### config.mk
export PLATFORM = ihp-sg13g2
export DESIGN_NAME = mem_arbiter
export DESIGN_NICKNAME = d
export VERILOG_FILES = /design/src/rtl/mem_arbiter.sv
export SDC_FILE = /design/constraint.sdc
export NUM_CORES = 1
export LEC_CHECK = 0
export BUFFER_PORTS_ARGS = -buffer_cell sg13g2_buf_2
export CORE_ASPECT_RATIO = 0.5
export CORE_MARGIN = 22
export CORE_UTILIZATION = 52
export DETAILED_ROUTE_END_ITERATION = 8
export PLACE_DENSITY = 0.88
export SETUP_SLACK_MARGIN = 0.2
export SLEW_MARGIN = 10
export SYNTH_ARGS = -nofsm -noshare
export SYNTH_HDL_FRONTEND = slang
export SYNTH_SLANG_ARGS = --single-unit
### constraint.sdc
create_clock -name clk -period 3.25 [get_ports clk]
set_input_delay 0.1625 -clock clk [delete_from_list [all_inputs] [get_ports clk]]
set_output_delay 0.1625 -clock clk [all_outputs]
set_load 0.01 [all_outputs]
### src/rtl/mem_arbiter.sv
// Two-port-to-one memory arbiter: fetch and load/store share one memmodel port.
// Data wins by default; a starvation counter forces fetch through after MAX_WAIT denials.
module mem_arbiter #(
  parameter int MEMSIZE  = 256*1024,
  parameter int MAX_WAIT = 4
) (
  input  logic        clk,
  input  logic        resetb,
  input  logic        i_req,
  input  logic [31:0] i_addr,
  output logic        i_gnt,
  output logic        i_rvalid,
  output logic [31:0] i_rdata,
  input  logic        d_req,
  input  logic        d_we,
  input  logic [31:0] d_addr,
  input  logic [31:0] d_wdata,
  input  logic [3:0]  d_wstrb,
  output logic        d_gnt,
  output logic        d_rvalid,
  output logic [31:0] d_rdata,
  output logic        m_rready,
  output logic        m_wready,
  output logic [29:0] m_raddr,
  output logic [29:0] m_waddr,
  output logic [31:0] m_wdata,
  output logic [3:0]  m_wstrb,
  input  logic [31:0] m_rdata,
  output logic        err,
  output logic [31:0] err_addr
);

  // rtag     | meaning
  // T_NONE   | no read response due this cycle
  // T_IF     | fetch read in flight, return m_rdata on i_rdata
  // T_DATA   | data read in flight, return m_rdata on d_rdata
  // T_IF_Z   | out-of-range fetch read, return zero
  // T_DATA_Z | out-of-range data read, return zero
  localparam int AW = $clog2(MEMSIZE);
  localparam int WW = $clog2(MAX_WAIT + 1);

  typedef enum logic [2:0] {T_NONE, T_IF, T_DATA, T_IF_Z, T_DATA_Z} rtag_t;

  rtag_t         rtag;
  logic [WW-1:0] wait_cnt;
  logic          starve;
  logic [31:0]   g_addr;
  logic          oor;
  logic [31:0]   i_rdata_q;
  logic [31:0]   d_rdata_q;
  logic          unused_addr_bits;

  assign starve = (wait_cnt == WW'(MAX_WAIT));
  assign i_gnt  = resetb & i_req & (starve | ~d_req);
  assign d_gnt  = resetb & d_req & ~(starve & i_req);
  assign g_addr = i_gnt ? i_addr : d_addr;
  assign oor    = |g_addr[31:AW];
  assign unused_addr_bits = ^g_addr[AW-1:0];

  always_comb begin
    m_rready = 1'b0;
    m_wready = 1'b0;
    m_raddr  = '0;
    m_waddr  = '0;
    m_wdata  = '0;
    m_wstrb  = '0;
    if (i_gnt && !oor) begin
      m_rready = 1'b1;
      m_raddr  = i_addr[31:2];
    end else if (d_gnt && !oor) begin
      if (d_we) begin
        m_wready = 1'b1;
        m_waddr  = d_addr[31:2];
        m_wdata  = d_wdata;
        m_wstrb  = d_wstrb;
      end else begin
        m_rready = 1'b1;
        m_raddr  = d_addr[31:2];
      end
    end
  end

  always_ff @(posedge clk or negedge resetb) begin
    if (!resetb) begin
      rtag     <= T_NONE;
      wait_cnt <= '0;
      err      <= 1'b0;
      err_addr <= '0;
    end else begin
      if (i_gnt)
        rtag <= oor ? T_IF_Z : T_IF;
      else if (d_gnt && !d_we)
        rtag <= oor ? T_DATA_Z : T_DATA;
      else
        rtag <= T_NONE;

      if (!i_req || i_gnt)
        wait_cnt <= '0;
      else if (!starve)
        wait_cnt <= wait_cnt + WW'(1);

      err <= (i_gnt | d_gnt) & oor;
      if ((i_gnt | d_gnt) && oor)
        err_addr <= g_addr;
    end
  end

  // Non-selected port keeps showing its last returned word.
  always_ff @(posedge clk or negedge resetb) begin
    if (!resetb) begin
      i_rdata_q <= '0;
      d_rdata_q <= '0;
    end else begin
      i_rdata_q <= i_rdata;
      d_rdata_q <= d_rdata;
    end
  end

  assign i_rvalid = (rtag == T_IF)   || (rtag == T_IF_Z);
  assign d_rvalid = (rtag == T_DATA) || (rtag == T_DATA_Z);

  always_comb begin
    i_rdata = i_rdata_q;
    d_rdata = d_rdata_q;
    case (rtag)
      T_IF:     i_rdata = m_rdata;
      T_IF_Z:   i_rdata = '0;
      T_DATA:   d_rdata = m_rdata;
      T_DATA_Z: d_rdata = '0;
      default: ;
    endcase
  end

endmodule

# Yosys cells after proc, flatten, opt, wreduce, memory -nomap -nowiden
# Cells that the tools add are included.
word_totals:
  ff_bits: 103
  latch_bits: 0
  mem_bits_rw: 0
  mem_bits_ro: 0
  output_inout_bits: 199
  elab_cells: 61
  mem_count: 0
op_classes:
  add_sub_neg: 1
  mul: 0
  div: 0
  magnitude_cmp: 0
  eq_ne: 6
  shift: 0
  muxes: 27
  n_bitwise: 10
  n_reduce_logical: 11
ops:
  columns: ["operator", "n"]
  rows:
  - ["$mux 30", 6]
  - ["$mux 32", 4]
  - ["$pmux 32 s2", 2]
  - ["$mux 3", 5]
  - ["$reduce_or 14->1", 1]
  - ["$mux 4", 3]
  - ["$and 1x1->1", 6]
  - ["$eq 3x2->1 const B", 2]
  - ["$eq 3x3->1 const B", 2]
  - ["$mux 1", 6]
  - ["$logic_and 1x1->1", 4]
  - ["$add 3x1->3 const B", 1]
  - ["$eq 3x1->1 const B", 1]
  - ["$logic_not 1->1", 3]
  - ["$logic_or 1x1->1", 3]
  - ["$mux 2", 1]
  - ["$ne 2x1->1 const B", 1]
  - ["$not 1->1", 2]
  - ["$or 1x1->1", 2]

# Longest topological paths before layout
# Gate-level depths: netlist of run 1.
depth:
  word_depth: 9
  ltp_mapped: 10
  depth_no_buf: 6

# Worst setup path after synthesis of run 1
# No wires, ideal clock.
synth_path:
  path_kind: "register to output"
  start: "register wait_cnt[1]"
  end: "output m_waddr[0]"
  arrival_ns: 1.140
  setup_slack_ns: 1.948
  path_stages_with_launch: 11
  n_path_buf: 5
  cell_sequence: "dfrbpq_1 > nand2b_1 > o21ai_1 > buf_2 > a221oi_1 > buf_2 > o21ai_1 > buf_2 > buf_16 > buf_16 > nor3_2"
synth_via:
  elab_chain_len: 9
  elab_cells_between_ends: 13
  cone_classes: "eq/ne: 1; mux: 3; bitwise: 5; reduce/logical: 4"
synth_lines:
  columns: ["item", "line_no", "source"]
  rows:
  - ["start, declared", "45", "logic [WW-1:0] wait_cnt;"]
  - ["start signal, assigned", "100", "wait_cnt <= wait_cnt + WW'(1);"]
  - ["$eq 3x3->1 *", "53", "assign starve = (wait_cnt == WW'(MAX_WAIT));"]
  - ["$or 1x1->1", "54", "assign i_gnt = resetb & i_req & (starve | ~d_req);"]
  - ["$and 1x1->1", "54", null]
  - ["$mux 32", "56", "assign g_addr = i_gnt ? i_addr : d_addr;"]
  - ["$reduce_or 14->1", "57", "assign oor = |g_addr[31:AW];"]
  - ["$logic_not 1->1", "67, 70", null]
  - ["$logic_and 1x1->1", "70", "end else if (d_gnt && !oor) begin"]
  - ["$mux 30", "70", null]
  - ["$mux 30 *", "67", "if (i_gnt && !oor) begin"]
  - ["end, declared", "25", "output logic [29:0] m_waddr,"]
# Mark *: on every way between the ends. The rest lies on a longest branch, timed or not.

# Worst setup path after layout of run 1
layout_path:
  start: "register wait_cnt[1]"
  end: "output m_wdata[3]"
layout_via:
  elab_chain_len: 9
  elab_cells_between_ends: 13
  cone_classes: "eq/ne: 1; mux: 3; bitwise: 5; reduce/logical: 4"
layout_lines:
  columns: ["item", "line_no", "source"]
  rows:
  - ["$eq 3x3->1 *", "53", null]
  - ["$or 1x1->1", "54", null]
  - ["$and 1x1->1", "54", null]
  - ["$mux 32", "56", null]
  - ["$reduce_or 14->1", "57", null]
  - ["$logic_not 1->1", "67, 70", null]
  - ["$logic_and 1x1->1", "70", null]
  - ["$mux 32", "70", null]
  - ["$mux 32 *", "67", null]
  - ["end, declared", "26", "output logic [31:0] m_wdata,"]
# Marks and branches as above.

==> results by stage, run 1 <==
Power:
- The maximum VDD drop is 3.99 mV.
- The static leakage is 512 nW.
- The clock network is responsible for 30.6% of the overall power.
- The total power divided by cell area is 254 nW/um^2.
- Summed over all nets, the switching power comes to 0.000754 W.
- In this run switching power makes up 20.5% of total power.
- In this run, flip-flops and latches consume 54.1% of the power.
- The combinational share of power is 15.3%.
- The cell-internal power is 0.00292 W.

Final layout:
- Cells with a size suffix above 1 make up 35.5% of the layout.
- 0 antenna diodes ended up in the layout.
- The number of fillers in the final layout is 1010.
- For this run, the share of the core covered by cells in the final layout is 69.0%.
- The number of non-filler instances in the completed layout is 1074.
- The area growth from synthesis to layout is 31.5%.
- The final layout contains 1204 nets.

Place:
- The number of placed instances, taps included, is 1048.
- Buffers placed on the I/O ports in this run total 307.
- The detailed placer's ending HPWL is 27.3 mm.
- The last weighted congestion value of the routability-driven placer is 0.633.

Logic synthesis:
- The gate count of the mapped netlist is 712.
- For this run, the number of Yosys warnings is 1.
- In this run, synthesis produced a sequential element count of 103.
- The average instance in the mapped netlist occupies 15.4 um^2.
- The unique cell type count in the Yosys netlist is 31.
- After synthesis, flip-flops and latches occupy 45.9% of the total area.
- The cell area that synthesis handed to floorplanning was 11000 um^2.

Timing:
- The clock arrives with 0.00979 ns of skew.
- For the final routed database, the setup TNS stands at 0 ns.
- The worst hold-check slack is 0.0599 ns.
- The max-fanout violation count is 1.
- The post-route fraction of the period consumed by the critical path is 79.5%.
- For this run, the top clock speed supported by timing is 0.387 GHz.
- The clock period could shrink to 2.58 ns.
- The final-report max-slew violation count is 0.
- Setup repair after global routing left no endpoint under its margin.
- The number of setup violations in the final report is 0.
- The actual slew at the worst max-slew pin is 0.428 ns.
- The final number of hold-violating endpoints was 0.
- The headroom to the max-slew limit is 82.9%.

Flow run:
- Across the run, the number of max-cap violations was 0.

Global routing:
- Entering global routing, the biggest net connects 17 pins.
- The number of global-route vias before repair is 6205.
- The initial antenna violation count is 0.
- Global routing finished with a remaining overflow of 0.
- The wire length of the first global-routing pass is 47.2 mm.
- In the global route stage, overall resource usage came out at 11.3%.

Clocking:
- The TritonCTS clock tree is done.
- The clock drives 103 sinks.
- CTS built an H-tree with a depth of 4.
- The number of cells upsized or downsized after cts is 0.
- The cts-stage hold buffer count is 0.
- The later pin in the worst-skew pair is clocked with a latency of 0.30 ns.
- The clock slew at the register clock pins of the worst setup and hold paths is 0.03 ns.
- The number of buffers between clock root and the deepest sink is 2.
- CTS placed an instance of sg13g2_buf_8 at the clock tree root.
- The number of CTS-inserted buffers is 17.
- Once the clock tree was built, the setup fixing pass inserted 0 buffers.

Floorplanning:
- The die covers 36600 um^2.
- The chip width is 250 um.
- The initial utilization of the core area, before any placement, comes to 52.4%.
- After floorplanning, the core was divided into 27 placement rows.
- The flow inserted 0 tap cells.
- The die boundary height is 147 um.
- The core region is 21000 um^2.
- Pin placement for this block handled 336 I/O pins.

Setup path:
- The worst setup path is launched from a register.
- The kind of critical path is register to output pin.
- The arrival time of data at the critical path endpoint is 2.42 ns.
- Of all nets on the critical path, the largest fanout is 8.
- The worst setup path is captured at an output pin.
- The required time reported for the critical path endpoint is 3.09 ns.

Routing:
- The number of DRC markers after the initial detailed-route iteration is 384.
- Wires add up to 32.4 mm.
- The detail route stage leaves a number of antenna-violating nets equal to 0.
- The pre-antenna-repair detailed-routing pass consisted of 5 iterations.
- The number of vias per cell after detailed routing is 5.93.
- Dividing the detail-routed wire length by the instance count gives 30.2 um.
- The routed layout has 6367 vias.
- In the routed design, unresolved DRC markers number 0.

Status:
- The flow ran to the end, but the final reports show violations.
- The final reports fail on max-fanout violations.

Hold path:
- The path class of the tightest hold or removal check is input port to register.
critical path, stage by stage (launching register included):
cell,delay (ns)
sg13g2_dfrbpq_1,0.22
sg13g2_nand2b_1,0.13
sg13g2_o21ai_1,0.21
sg13g2_buf_1,0.22
sg13g2_a21oi_2,0.12
sg13g2_o21ai_1,0.33
sg13g2_buf_1,0.27
sg13g2_buf_1,0.20
sg13g2_buf_1,0.25
sg13g2_nor3_2,0.09
sg13g2_buf_2,0.10
cells in the final DEF, fill, tap and decap left out, types with 2 or more instances in the layout:
master,count
sg13g2_and2_1,5
sg13g2_nand2_1,67
sg13g2_nor3_1,9
sg13g2_buf_2,307
sg13g2_buf_16,16
sg13g2_or2_1,2
sg13g2_nand2b_1,5
sg13g2_nor4_1,3
sg13g2_nor2b_1,32
sg13g2_nor3_2,52
sg13g2_a21oi_1,4
sg13g2_nor2_1,53
sg13g2_a221oi_1,31
sg13g2_nand3_1,2
sg13g2_o21ai_1,69
sg13g2_a22oi_1,49
sg13g2_inv_1,103
sg13g2_tielo,28
sg13g2_dfrbpq_1,103
sg13g2_nor4_2,3
sg13g2_buf_1,93
sg13g2_nand3b_1,30
state kept, by name, summed over array words and instances, names as in the netlist:
signal / cells
wait_cnt: 3
err_addr: 32
d_rdata_q: 32
i_rdata_q: 32
rtag: 3
err: 1
worst paths after layout:
| path | start | endpoint | slack, ns | depth (start not counted) |
|---|---|---|---|---|
| hold reg to reg | i_rdata_q[3] | i_rdata_q[3] | 0.29 | 2 |
| setup reg to reg | wait_cnt[1] | err_addr[6] | 1.08 | 9 |
| min in group asynchronous | resetb | err_addr[17] | 0.12 | 1 |
| max in group asynchronous | resetb | i_rdata_q[30] | 2.15 | 5 |
| hold / removal | m_rdata[23] | d_rdata_q[23] | 0.06 | 3 |
| setup / recovery | wait_cnt[1] | m_wdata[3] | 0.67 | 10 |
cell usage after synthesis:
master / instances / area share, %
sg13g2_dfrbpq_1: 103 / 46
sg13g2_inv_1: 94 / 4.7
sg13g2_buf_1: 70 / 4.6
sg13g2_o21ai_1: 69 / 5.7
sg13g2_nand2_1: 67 / 4.4
sg13g2_nor2_1: 53 / 3.5
sg13g2_nor3_2: 52 / 7.7
sg13g2_a22oi_1: 49 / 4.8
sg13g2_nor2b_1: 32 / 2.6
sg13g2_a221oi_1: 31 / 4.1
sg13g2_nand3b_1: 30 / 3.5
sg13g2_buf_2: 9 / 0.74
sg13g2_nor3_1: 9 / 0.74
sg13g2_buf_16: 7 / 2.9
sg13g2_and2_1: 5 / 0.41
sg13g2_nand2b_1: 5 / 0.41
sg13g2_a21oi_1: 4 / 0.33
sg13g2_buf_4: 4 / 0.53
sg13g2_nor4_1: 3 / 0.30
sg13g2_nor4_2: 3 / 0.59
sg13g2_nand3_1: 2 / 0.17
sg13g2_or2_1: 2 / 0.17
sg13g2_a21oi_2: 1 / 0.13
sg13g2_and4_1: 1 / 0.13
sg13g2_buf_8: 1 / 0.21
sg13g2_inv_2: 1 / 0.066
sg13g2_mux2_1: 1 / 0.17
sg13g2_nand4_1: 1 / 0.099
sg13g2_tielo: 1 / 0.066
sg13g2_xnor2_1: 1 / 0.13
sg13g2_xor2_1: 1 / 0.13
metal layers:
layer | routed length (um) | GRT usage, % | up-vias | share of wire (%)
Metal4 | 1700 | 0.291 | 0 | 5.3
Metal5 | 0 | 0 | - | 0
Metal3 | 12600 | 15.6 | 277 | 39
Metal2 | 18100 | 31.4 | 2952 | 56
Metal1 | - | - | 3138 | -
kinds of logic after synthesis:
kind of cell           after synthesis  synth area share [%]
AO/OA/AOI/OAI                      154                  15.1
XOR/XNOR                             2                 0.264
buffers and inverters              186                  13.7
flip-flops                         103                  45.9
multiplexers                         1                 0.165
other                                1                0.0660
AND/OR/NAND/NOR                    265                  24.8
power by group through the flow:
stage	Combinational, W	Clock, W	Sequential [W]
after floorplan	0.000249	0	0.00200
after global placement	0.000540	0	0.00199
after detailed placement	0.000559	0	0.00200
after CTS	0.000563	0.00114	0.00199
after global routing	0.000614	0.00117	0.00200
final	0.000562	0.00112	0.00199
final cells by class:
| class | instances | area (um^2) | share of cell area [%] |
|---|---|---|---|
| sequential | 103 | 5050 | 34.9 |
| multi-input combinational | 422 | 4430 | 30.6 |
| clock inverter | 9 | 49.0 | 0.339 |
| inverter | 95 | 519 | 3.59 |
| tie | 28 | 203 | 1.41 |
| timing repair buffer | 400 | 3460 | 23.9 |
| clock buffer | 17 | 749 | 5.18 |
metrics by stage:
stage                     power (W)  setup WS (ns)  cell area [um^2]
after floorplan             0.00225           1.95             11200
after global placement      0.00253           1.15             13700
after detailed placement    0.00256           1.03             13700
after CTS                   0.00369          0.703             14500
after global routing        0.00379          0.508             14500
final                       0.00367          0.667             14500
No activity file was read; power rests on OpenSTA's default activity.
==> inputs of run 2 (changes only) <==
--- a/config.mk
+++ b/config.mk
@@ -8,9 +8,9 @@
 export BUFFER_PORTS_ARGS = -buffer_cell sg13g2_buf_2
 export CORE_ASPECT_RATIO = 0.5
 export CORE_MARGIN = 22
-export CORE_UTILIZATION = 52
+export CORE_UTILIZATION = 44
 export DETAILED_ROUTE_END_ITERATION = 8
-export PLACE_DENSITY = 0.88
+export PLACE_DENSITY = 0.79
 export SETUP_SLACK_MARGIN = 0.2
 export SLEW_MARGIN = 10
 export SYNTH_ARGS = -nofsm -noshare
==> constraint.sdc (replaced) <==
create_clock -name clk -period 2.25 [get_ports clk]
set_input_delay 0.1125 -clock clk [delete_from_list [all_inputs] [get_ports clk]]
set_output_delay 0.1125 -clock clk [all_outputs]
set_load 0.01 [all_outputs]
==> run 2 against run 1 <==
Effect of this change:
- highest routed layer unchanged
- routed wire length rose by 2.4%
- sequential share of layout area down 0.53 points
- clock power up 45%
- the run still ends with max-fanout violations unresolved
- critical path depth is 1 higher
- clock skew shrank 0.0017 ns
- largest power group unchanged
- largest cell class unchanged
- non-clock buffer count is 16 higher
- register-to-register slack got worse by 0.53 ns
- final area up 1.6%
- via count grew 0.13%
==> results by stage, run 2 (synthesis results as in run 1) <==
Setup path:
- The category of the worst setup path capture point is an output pin.
- The worst setup path is of the register to output pin kind.
- For this design, the slowest cell found on the critical path is sg13g2_dfrbpq_2.
- The largest stage delay on the critical path is 0.21 ns.
- Traced cell by cell, the critical path runs through nand2b_1 -> o21ai_1 -> buf_2 -> a221oi_1 -> o21ai_1 -> buf_2 -> buf_8 -> buf_2 -> buf_4 -> nor3_2 -> buf_2.
- The capturing point of the worst reg2reg path is err_addr[2].
- Of all nets on the critical path, the largest fanout is 8.
- The register-to-register setup slack is 0.55 ns.
- Broken down by cell family, the worst path's largest delay share belongs to buffers and inverters.
- STA classifies the critical path startpoint as a register.
- Data on the critical path arrives at its endpoint at 1.84 ns.
- The startpoint of the most critical register-to-register path is wait_cnt[1].
- Together, buffers and inverters on the worst path number 6.
- The worst reg-to-reg path cell count is 10.
- By instance count, the cell type seen most on the critical path is sg13g2_buf_2.
- The required time reported for the critical path endpoint is 2.14 ns.

Final layout:
- The share of cells above drive strength 1 is 36.3%.
- The count of nets after finishing is 1220.
- Leaving out fill and tap cells, the most frequent cell in the layout is sg13g2_buf_2.
- Compared with the post-synthesis result, the final layout area differs by 33.6%.
- The number of antenna diodes in the final layout is 0.
- The number of fillers in the final layout is 1304.
- The largest registers in the layout are d_rdata_q (32), err_addr (32), i_rdata_q (32).
- Once layout is complete, the cells apart from fillers number 1090.
- In the layout the commonest cells are sg13g2_buf_2 (316), sg13g2_inv_1 (103), sg13g2_dfrbpq_1 (102), sg13g2_buf_1 (92), sg13g2_o21ai_1 (69).

Routing:
- The routed design has 33.2 mm of wire.
- The count of antenna-violating nets left after detailed routing is 0.
- The detailed-route via count is 6375.
- The post-route Metal2 wirelength is 20.1 mm.
- The DRC violations left is 0.
- The first routing iteration left 449 violations.
- After detailed routing, the number of vias per cell comes to 5.85.
- The Metal3 wire length is 11.8 mm.
- The detailed-routed wire length on Metal4 is 1.23 mm.
- The first detailed-routing pass ran for 5 iterations.
- The detailed-route wire length per cell is 30.4 um.

Timing:
- The final-report max-slew violation count came to 0.
- The number of setup violations in the final report is 0.
- Clock skew on the completed layout was measured at 0.00810 ns.
- At the pin with the least slew margin, the transition time is 0.428 ns.
- Setup repair after global routing left no endpoint under its margin.
- The post-route worst setup slack is 0.302 ns.
- The worst hold-check slack is 0.0185 ns.
- In the finished design, the share of the clock period the worst path needs comes to 86.6%.
- The max-fanout violation count is 1.
- The minimum period implied by the final worst setup slack is 1.95 ns.
- The headroom to the max-slew limit is 82.9%.
- The final number of hold-violating endpoints came to 0.
- The setup TNS is 0 ns.
- The achievable clock frequency is 0.513 GHz.

Power:
- In this run the power spent charging and discharging nets is 0.00110 W.
- The sum of internal, switching and leakage power is 0.00532 W.
- The switching share of power is 20.6%.
- The share of total power dissipated in combinational logic is 15.5%.
- The cell-internal power is 0.00422 W.
- Sequential cells account for 54.0% of the total power.
- The total power divided by cell area is 362 nW/um^2.
- Summed over all cells, the static leakage comes to 709 nW.
- The clock network power share is 30.5%.
- The maximum VDD drop is 3.53 mV.

Flow run:
- The max-capacitance violation count is 0.

Global routing:
- The routing usage on Metal4 is 0.0963%.
- The overall global routing resource usage is 10.2%.
- Entering global routing, the biggest net connects 17 pins.
- Metal2 is the most crowded layer.
- Global routing finished with a remaining overflow of 0.
- For this run, global-route usage on Metal3 was measured as 13.2%.
- The global-route Metal2 utilization is 29.6%.
- The wire length of the first global-routing pass is 48.8 mm.
- The number of global-route vias before repair is 6427.
- The initial antenna violation count is 0.

Clocking:
- The H-tree level count is 4.
- The clock root buffer is sg13g2_buf_8.
- The clock reaches the later pin of the worst-skew pair after 0.29 ns.
- The clock slew at the register clock pins of the worst setup and hold paths is 0.03 ns.
- TritonCTS built the clock tree.
- The number of buffers between clock root and the deepest sink is 2.
- The clock net sink count is 103.
- Clock tree synthesis inserted a total of 17 buffers.

Floorplanning:
- Measured along the x axis, the die boundary spans 268 um.
- The die boundary height is 156 um.
- The site row count is 29.
- The number of top-level pins is 336.
- For this configuration, the core starts out at a cell density of 44.9%.
- During tapcell insertion the tool placed 0 well taps.
- After floorplanning, the core was sized to cover 24500 um^2.
- The floorplan step defined a die boundary enclosing 41700 um^2.

Status:
- The flow ran to the end, but the final reports show violations.
- The checks that failed: max-fanout violations.

Hold path:
- The startpoint identified for the worst hold timing path is m_rdata[8].
- For hold timing, the worst endpoint is d_rdata_q[8].
- The worst min-delay path category is input port to register.
- The depth of the worst hold-timing path is 3.

Place:
- OpenSTA, run right after detailed placement, puts the worst setup slack at 0.520 ns.
- The number of buffer cells added on primary ports is 307.
- Routability-driven placement finished with a final weighted congestion of 0.616.
- Summed over all nets, the half-perimeter wirelength after detailed placement is 27.9 mm.
- The number of cells after detailed placement is 1053.
run 2: cell types whose count changed in the layout (fill, tap and decap cells not counted), sizes merged:
cell         previous run  this run
buf                   417       428
dlygate4sd3             0         5
run 2: timing repair:
item,4_1_cts,5_1_grt
pin swaps,1,2
gates resized for setup,0,5
endpoints found under the setup margin,9,41
hold buffers,5,0
endpoints found under the hold margin,5,0
setup buffers,2,4
run 2: worst min-delay path: stages:
cell	delay [ns]
sg13g2_buf_2	0.06
sg13g2_a22oi_1	0.06
sg13g2_inv_1	0.04
run 2: worst max-delay path by stage:
stage / end / depth (start not counted) / slack (ns) / from
after floorplan: m_waddr[0] / 10 / 1.0 / wait_cnt[1]
after global placement: m_raddr[12] / 10 / 0.58 / resetb
after detailed placement: m_wdata[25] / 9 / 0.52 / wait_cnt[1]
after CTS: m_wdata[25] / 10 / 0.31 / wait_cnt[2]
after global routing: m_waddr[10] / 11 / 0.21 / wait_cnt[1]
final: m_wdata[25] / 11 / 0.30 / wait_cnt[1]
run 2: routing by layer:
layer | vias to the layer above | share of wire (%)
Metal5 | - | 0
Metal4 | 0 | 3.7
Metal3 | 193 | 36
Metal2 | 3015 | 61
Metal1 | 3167 | -
run 2: cell type report:
class / count / area, um^2 / share of cell area [%]
multi-input cells: 422 / 4440 / 30.2
tie cells: 28 / 203 / 1.38
flip-flops and latches: 103 / 5050 / 34.4
clock buffers: 17 / 749 / 5.10
repair buffers: 416 / 3680 / 25.0
clock inverters: 9 / 49.0 / 0.334
inverters: 95 / 519 / 3.53
run 2: power by group through the flow:
| stage | Sequential (W) | Combinational, W | Clock, W |
|---|---|---|---|
| 5_1_grt | 0.00289 | 0.000904 | 0.00171 |
| 6_report | 0.00287 | 0.000823 | 0.00162 |
| 2_1_floorplan | 0.00289 | 0.000359 | 0 |
| 4_1_cts | 0.00287 | 0.000820 | 0.00164 |
| 3_5_place_dp | 0.00289 | 0.000810 | 0 |
| 3_3_place_gp | 0.00288 | 0.000789 | 0 |
run 2: through the flow:
step / util, % / area (um^2)
after floorplan: - / 11200
after global placement: 56.2 / 13700
after detailed placement: 56.2 / 13700
after CTS: 59.8 / 14600
after global routing: 60.0 / 14700
final: 60.0 / 14700
==> inputs of run 3 (changes only) <==
--- a/config.mk
+++ b/config.mk
@@ -6,7 +6,7 @@
 export NUM_CORES = 1
 export LEC_CHECK = 0
 export BUFFER_PORTS_ARGS = -buffer_cell sg13g2_buf_2
-export CORE_ASPECT_RATIO = 0.5
+export CORE_ASPECT_RATIO = 2
 export CORE_MARGIN = 22
 export CORE_UTILIZATION = 44
 export DETAILED_ROUTE_END_ITERATION = 8
==> run 3 against run 2 <==
Effect of this change:
- the flow still finishes with violations (max-fanout violations)
- global-route usage rose by 0.22 points
- core utilization is 0.10 points higher
- clock skew fell by 0.0029 ns
- maximum frequency is 1.6% higher
- count of clock-buffer cells in the layout unchanged
- hold slack gained 0.0060 ns
- critical path depth decreased by 1
- sequential power is essentially flat
- flip-flop and latch count did not move
- cell count increased by 0.18%
- non-clock buffer count increased by 2
- largest power group unchanged
==> results by stage, run 3 (synthesis results as in run 1) <==
Status:
- The flow ran to the end, but the final reports show violations.
- The final reports fail on max-fanout violations.

Place:
- Routability-driven placement finished with a final weighted congestion of 0.660.
- The detailed placer's ending HPWL is 28.5 mm.
- The number of buffer cells added on primary ports is 307.

Routing:
- The first detailed-routing pass took 6 iterations.
- For this run, design rule violations remaining after detail routing come to 0.
- The number of DRC markers after the initial detailed-route iteration is 413.
- The count of nets left with antenna violations once routing finished came out at 0.
- The detailed-route via count is 6260.
- The routed wire length is 32.7 mm.
- After detailed routing, the average wire length per cell comes to 29.9 um.
- The number of vias per cell after detailed routing is 5.73.

Final layout:
- Leaving out fill and tap cells, the most frequent cells in the layout are sg13g2_buf_2 (320), sg13g2_inv_1 (103), sg13g2_dfrbpq_1 (103), sg13g2_buf_1 (92), sg13g2_o21ai_1 (69).
- The number of fillers in the final layout is 1309.
- The leading cell type in the layout, fill and taps excluded is sg13g2_buf_2.
- The count of nets after finishing is 1222.
- In the final layout, the share of cells above drive strength 1 is 36.3%.
- From synthesis to final layout, the design area changed by 33.5%.
- The repair_antennas step left the layout with diodes totalling 0.
- The largest registers in the layout are d_rdata_q (32), err_addr (32), i_rdata_q (32).

Clocking:
- The clock net sink count is 103.
- In this run, CTS created clock tree buffers numbering 17.
- The TritonCTS clock tree is done.
- The H-tree level count is 4.
- For the worst-skew pair, the clock arrives at the later sink with an insertion delay of 0.29 ns.
- Counting along the longest clock path gives a buffer depth of 2.
- The clock root buffer is sg13g2_buf_8.
- The clock slew at the register clock pins of the worst setup and hold paths is 0.03 ns.

Timing:
- Setup violations remaining at the end of the flow were counted as 0.
- The max-fanout violation count was 1.
- The headroom to the max-slew limit is 69.1%.
- The achievable clock frequency is 0.522 GHz.
- At the pin with the least slew margin, the transition time is 0.774 ns.
- The minimum period implied by the final worst setup slack is 1.92 ns.
- The post-route fraction of the period consumed by the critical path is 85.2%.
- In the final timing run, aggregate negative setup slack is 0 ns.
- The clock arrives with 0.00523 ns of skew.
- Setup repair after global routing left no endpoint under its margin.
- The final number of hold-violating endpoints is 0.
- The final-report max-slew violation count came to 0.

Power:
- The sequential fraction of design power is 54.3%.
- For this design the ratio of total power to cell area is 360 nW/um^2.
- The power spent charging and discharging nets is 0.00105 W.
- Net switching is 20.0% of the power.
- IR analysis of the VDD net gives a maximum drop of 17.9 mV.
- The clock network power share is 30.3%.
- The combinational share of power is 15.4%.
- Summed over all cells, the static leakage comes to 707 nW.
- The sum of internal, switching and leakage power is 0.00528 W.
- The cell-internal power is 0.00423 W.

Global routing:
- The initial antenna violation count came to 0.
- The number of global-route vias before repair came to 5898.
- The overall global routing resource usage is 10.4%.
- The total congestion overflow after global routing is 0.
- The maximum number of pins on one net before global-route repair is 17.
- The wire length of the first global-routing pass is 46.8 mm.

Flow run:
- The max-capacitance violation count is 0.

Hold path:
- The path class of the tightest hold or removal check is input port to register.
- Along the worst hold path, the cell count comes to 3.

Setup path:
- The worst register-to-register path has a setup slack of 0.49 ns.
- In this design, the critical path's most frequently occurring cell is sg13g2_buf_2.
- The kind of start point of the critical path is a register.
- The worst reg-to-reg path cell count is 10.
- On the critical path, the stage with the largest delay is an instance of sg13g2_dfrbpq_1.
- The kind of cell with the highest combined delay on the critical path is buffers and inverters.
- In this run the worst path has a maximum fanout of 8.
- The critical path depth in cells is 10.
- STA classifies the critical path endpoint as an output pin.
- The required time reported for the critical path endpoint is 2.14 ns.
- Walking the worst path, the cells encountered are nand2b_1 -> o21ai_1 -> buf_2 -> a221oi_1 -> o21ai_1 -> buf_2 -> buf_1 -> buf_2 -> nor3_2 -> buf_2.
- Together, buffers and inverters on the worst path number 5.
- The arrival time of data at the critical path endpoint is 1.80 ns.
- The kind of critical path is register to output pin.
- The largest stage delay on the critical path is 0.23 ns.

Floorplanning:
- The core region is 24400 um^2.
- The starting utilization of the core area is 45.0%.
- Measured along the y axis, the die boundary spans 268 um.
- The number of top-level pins is 336.
- The site row count is 58.
- From left edge to right edge, the die measures 156 um.
- Across the placement rows, the number of tap cells is 0.
- The die covers 41700 um^2.
[run 3: changes by cell type in the layout (fill, tap and decap cells not counted)]
cell,change
sg13g2_nor2b_1,+1
sg13g2_buf_2,+4
sg13g2_nor2b_2,-1
sg13g2_buf_8,-1
sg13g2_dfrbpq_1,+1
sg13g2_dfrbpq_2,-1
sg13g2_buf_4,-1
[run 3: power by group through the flow]
stage | registers [W] | clock network (W) | logic (W)
floorplan | 0.00289 | 0 | 0.000359
global placement | 0.00288 | 0 | 0.000795
detailed placement | 0.00289 | 0 | 0.000809
CTS | 0.00287 | 0.00163 | 0.000820
global route | 0.00289 | 0.00170 | 0.000897
finish | 0.00287 | 0.00160 | 0.000811
[run 3: layout make-up]
type | count | area, um^2 | area share [%]
repair buffers | 418 | 3680 | 25.0
flip-flops and latches | 103 | 5050 | 34.4
multi-input cells | 422 | 4430 | 30.2
tie cells | 28 | 203 | 1.38
inverters | 95 | 519 | 3.54
clock inverters | 9 | 49.0 | 0.334
clock buffers | 17 | 749 | 5.11
[run 3: worst paths after layout]
path / start / end
min in group asynchronous: resetb / wait_cnt[2]
setup reg to reg: wait_cnt[1] / err_addr[1]
max in group asynchronous: resetb / d_rdata_q[21]
setup / recovery: wait_cnt[1] / m_wdata[13]
hold / removal: m_rdata[16] / d_rdata_q[16]
hold reg to reg: i_rdata_q[17] / i_rdata_q[17]
[run 3: through the flow]
step / std cells / hold slack (ns) / util [%] / setup WS, ns / cell area [um^2]
6_report: 1092 / 0.0245 / 60.1 / 0.333 / 14700
5_1_grt: 1092 / 0.00229 / 60.1 / 0.189 / 14700
4_1_cts: 1092 / 0.000711 / 60.0 / 0.238 / 14700
3_5_place_dp: 1058 / 0.285 / 56.3 / 0.389 / 13800
3_3_place_gp: 1058 / 0.279 / 56.3 / 0.454 / 13800
2_1_floorplan: 739 / 0.210 / - / 0.998 / 11200
[run 3: layer usage]
metal	up-vias	track usage (%)	wire length, um	part of all wire, %
Metal1	3170	-	-	-
Metal2	2868	25.9	16200	50
Metal3	222	16.4	15100	46
Metal4	0	0.323	1350	4.1
Metal5	-	0	0	0
[run 3: timing repair]
item	in CTS	in global routing
hold buffers	5	0
pin swaps	1	0
resized for setup	0	9
hold endpoints to repair	8	0
endpoints found under the setup margin	33	32
setup buffers	3	0
[run 3: worst register-to-register path, stage delays in order, from the launching register on]
cell             delay (ns)
sg13g2_dfrbpq_1        0.23
sg13g2_nand2b_1        0.12
sg13g2_o21ai_1         0.09
sg13g2_buf_2           0.10
sg13g2_a221oi_1        0.19
sg13g2_buf_1           0.18
sg13g2_buf_1           0.15
sg13g2_buf_1           0.17
sg13g2_buf_1           0.18
sg13g2_nor2b_1         0.14
sg13g2_a221oi_1        0.07
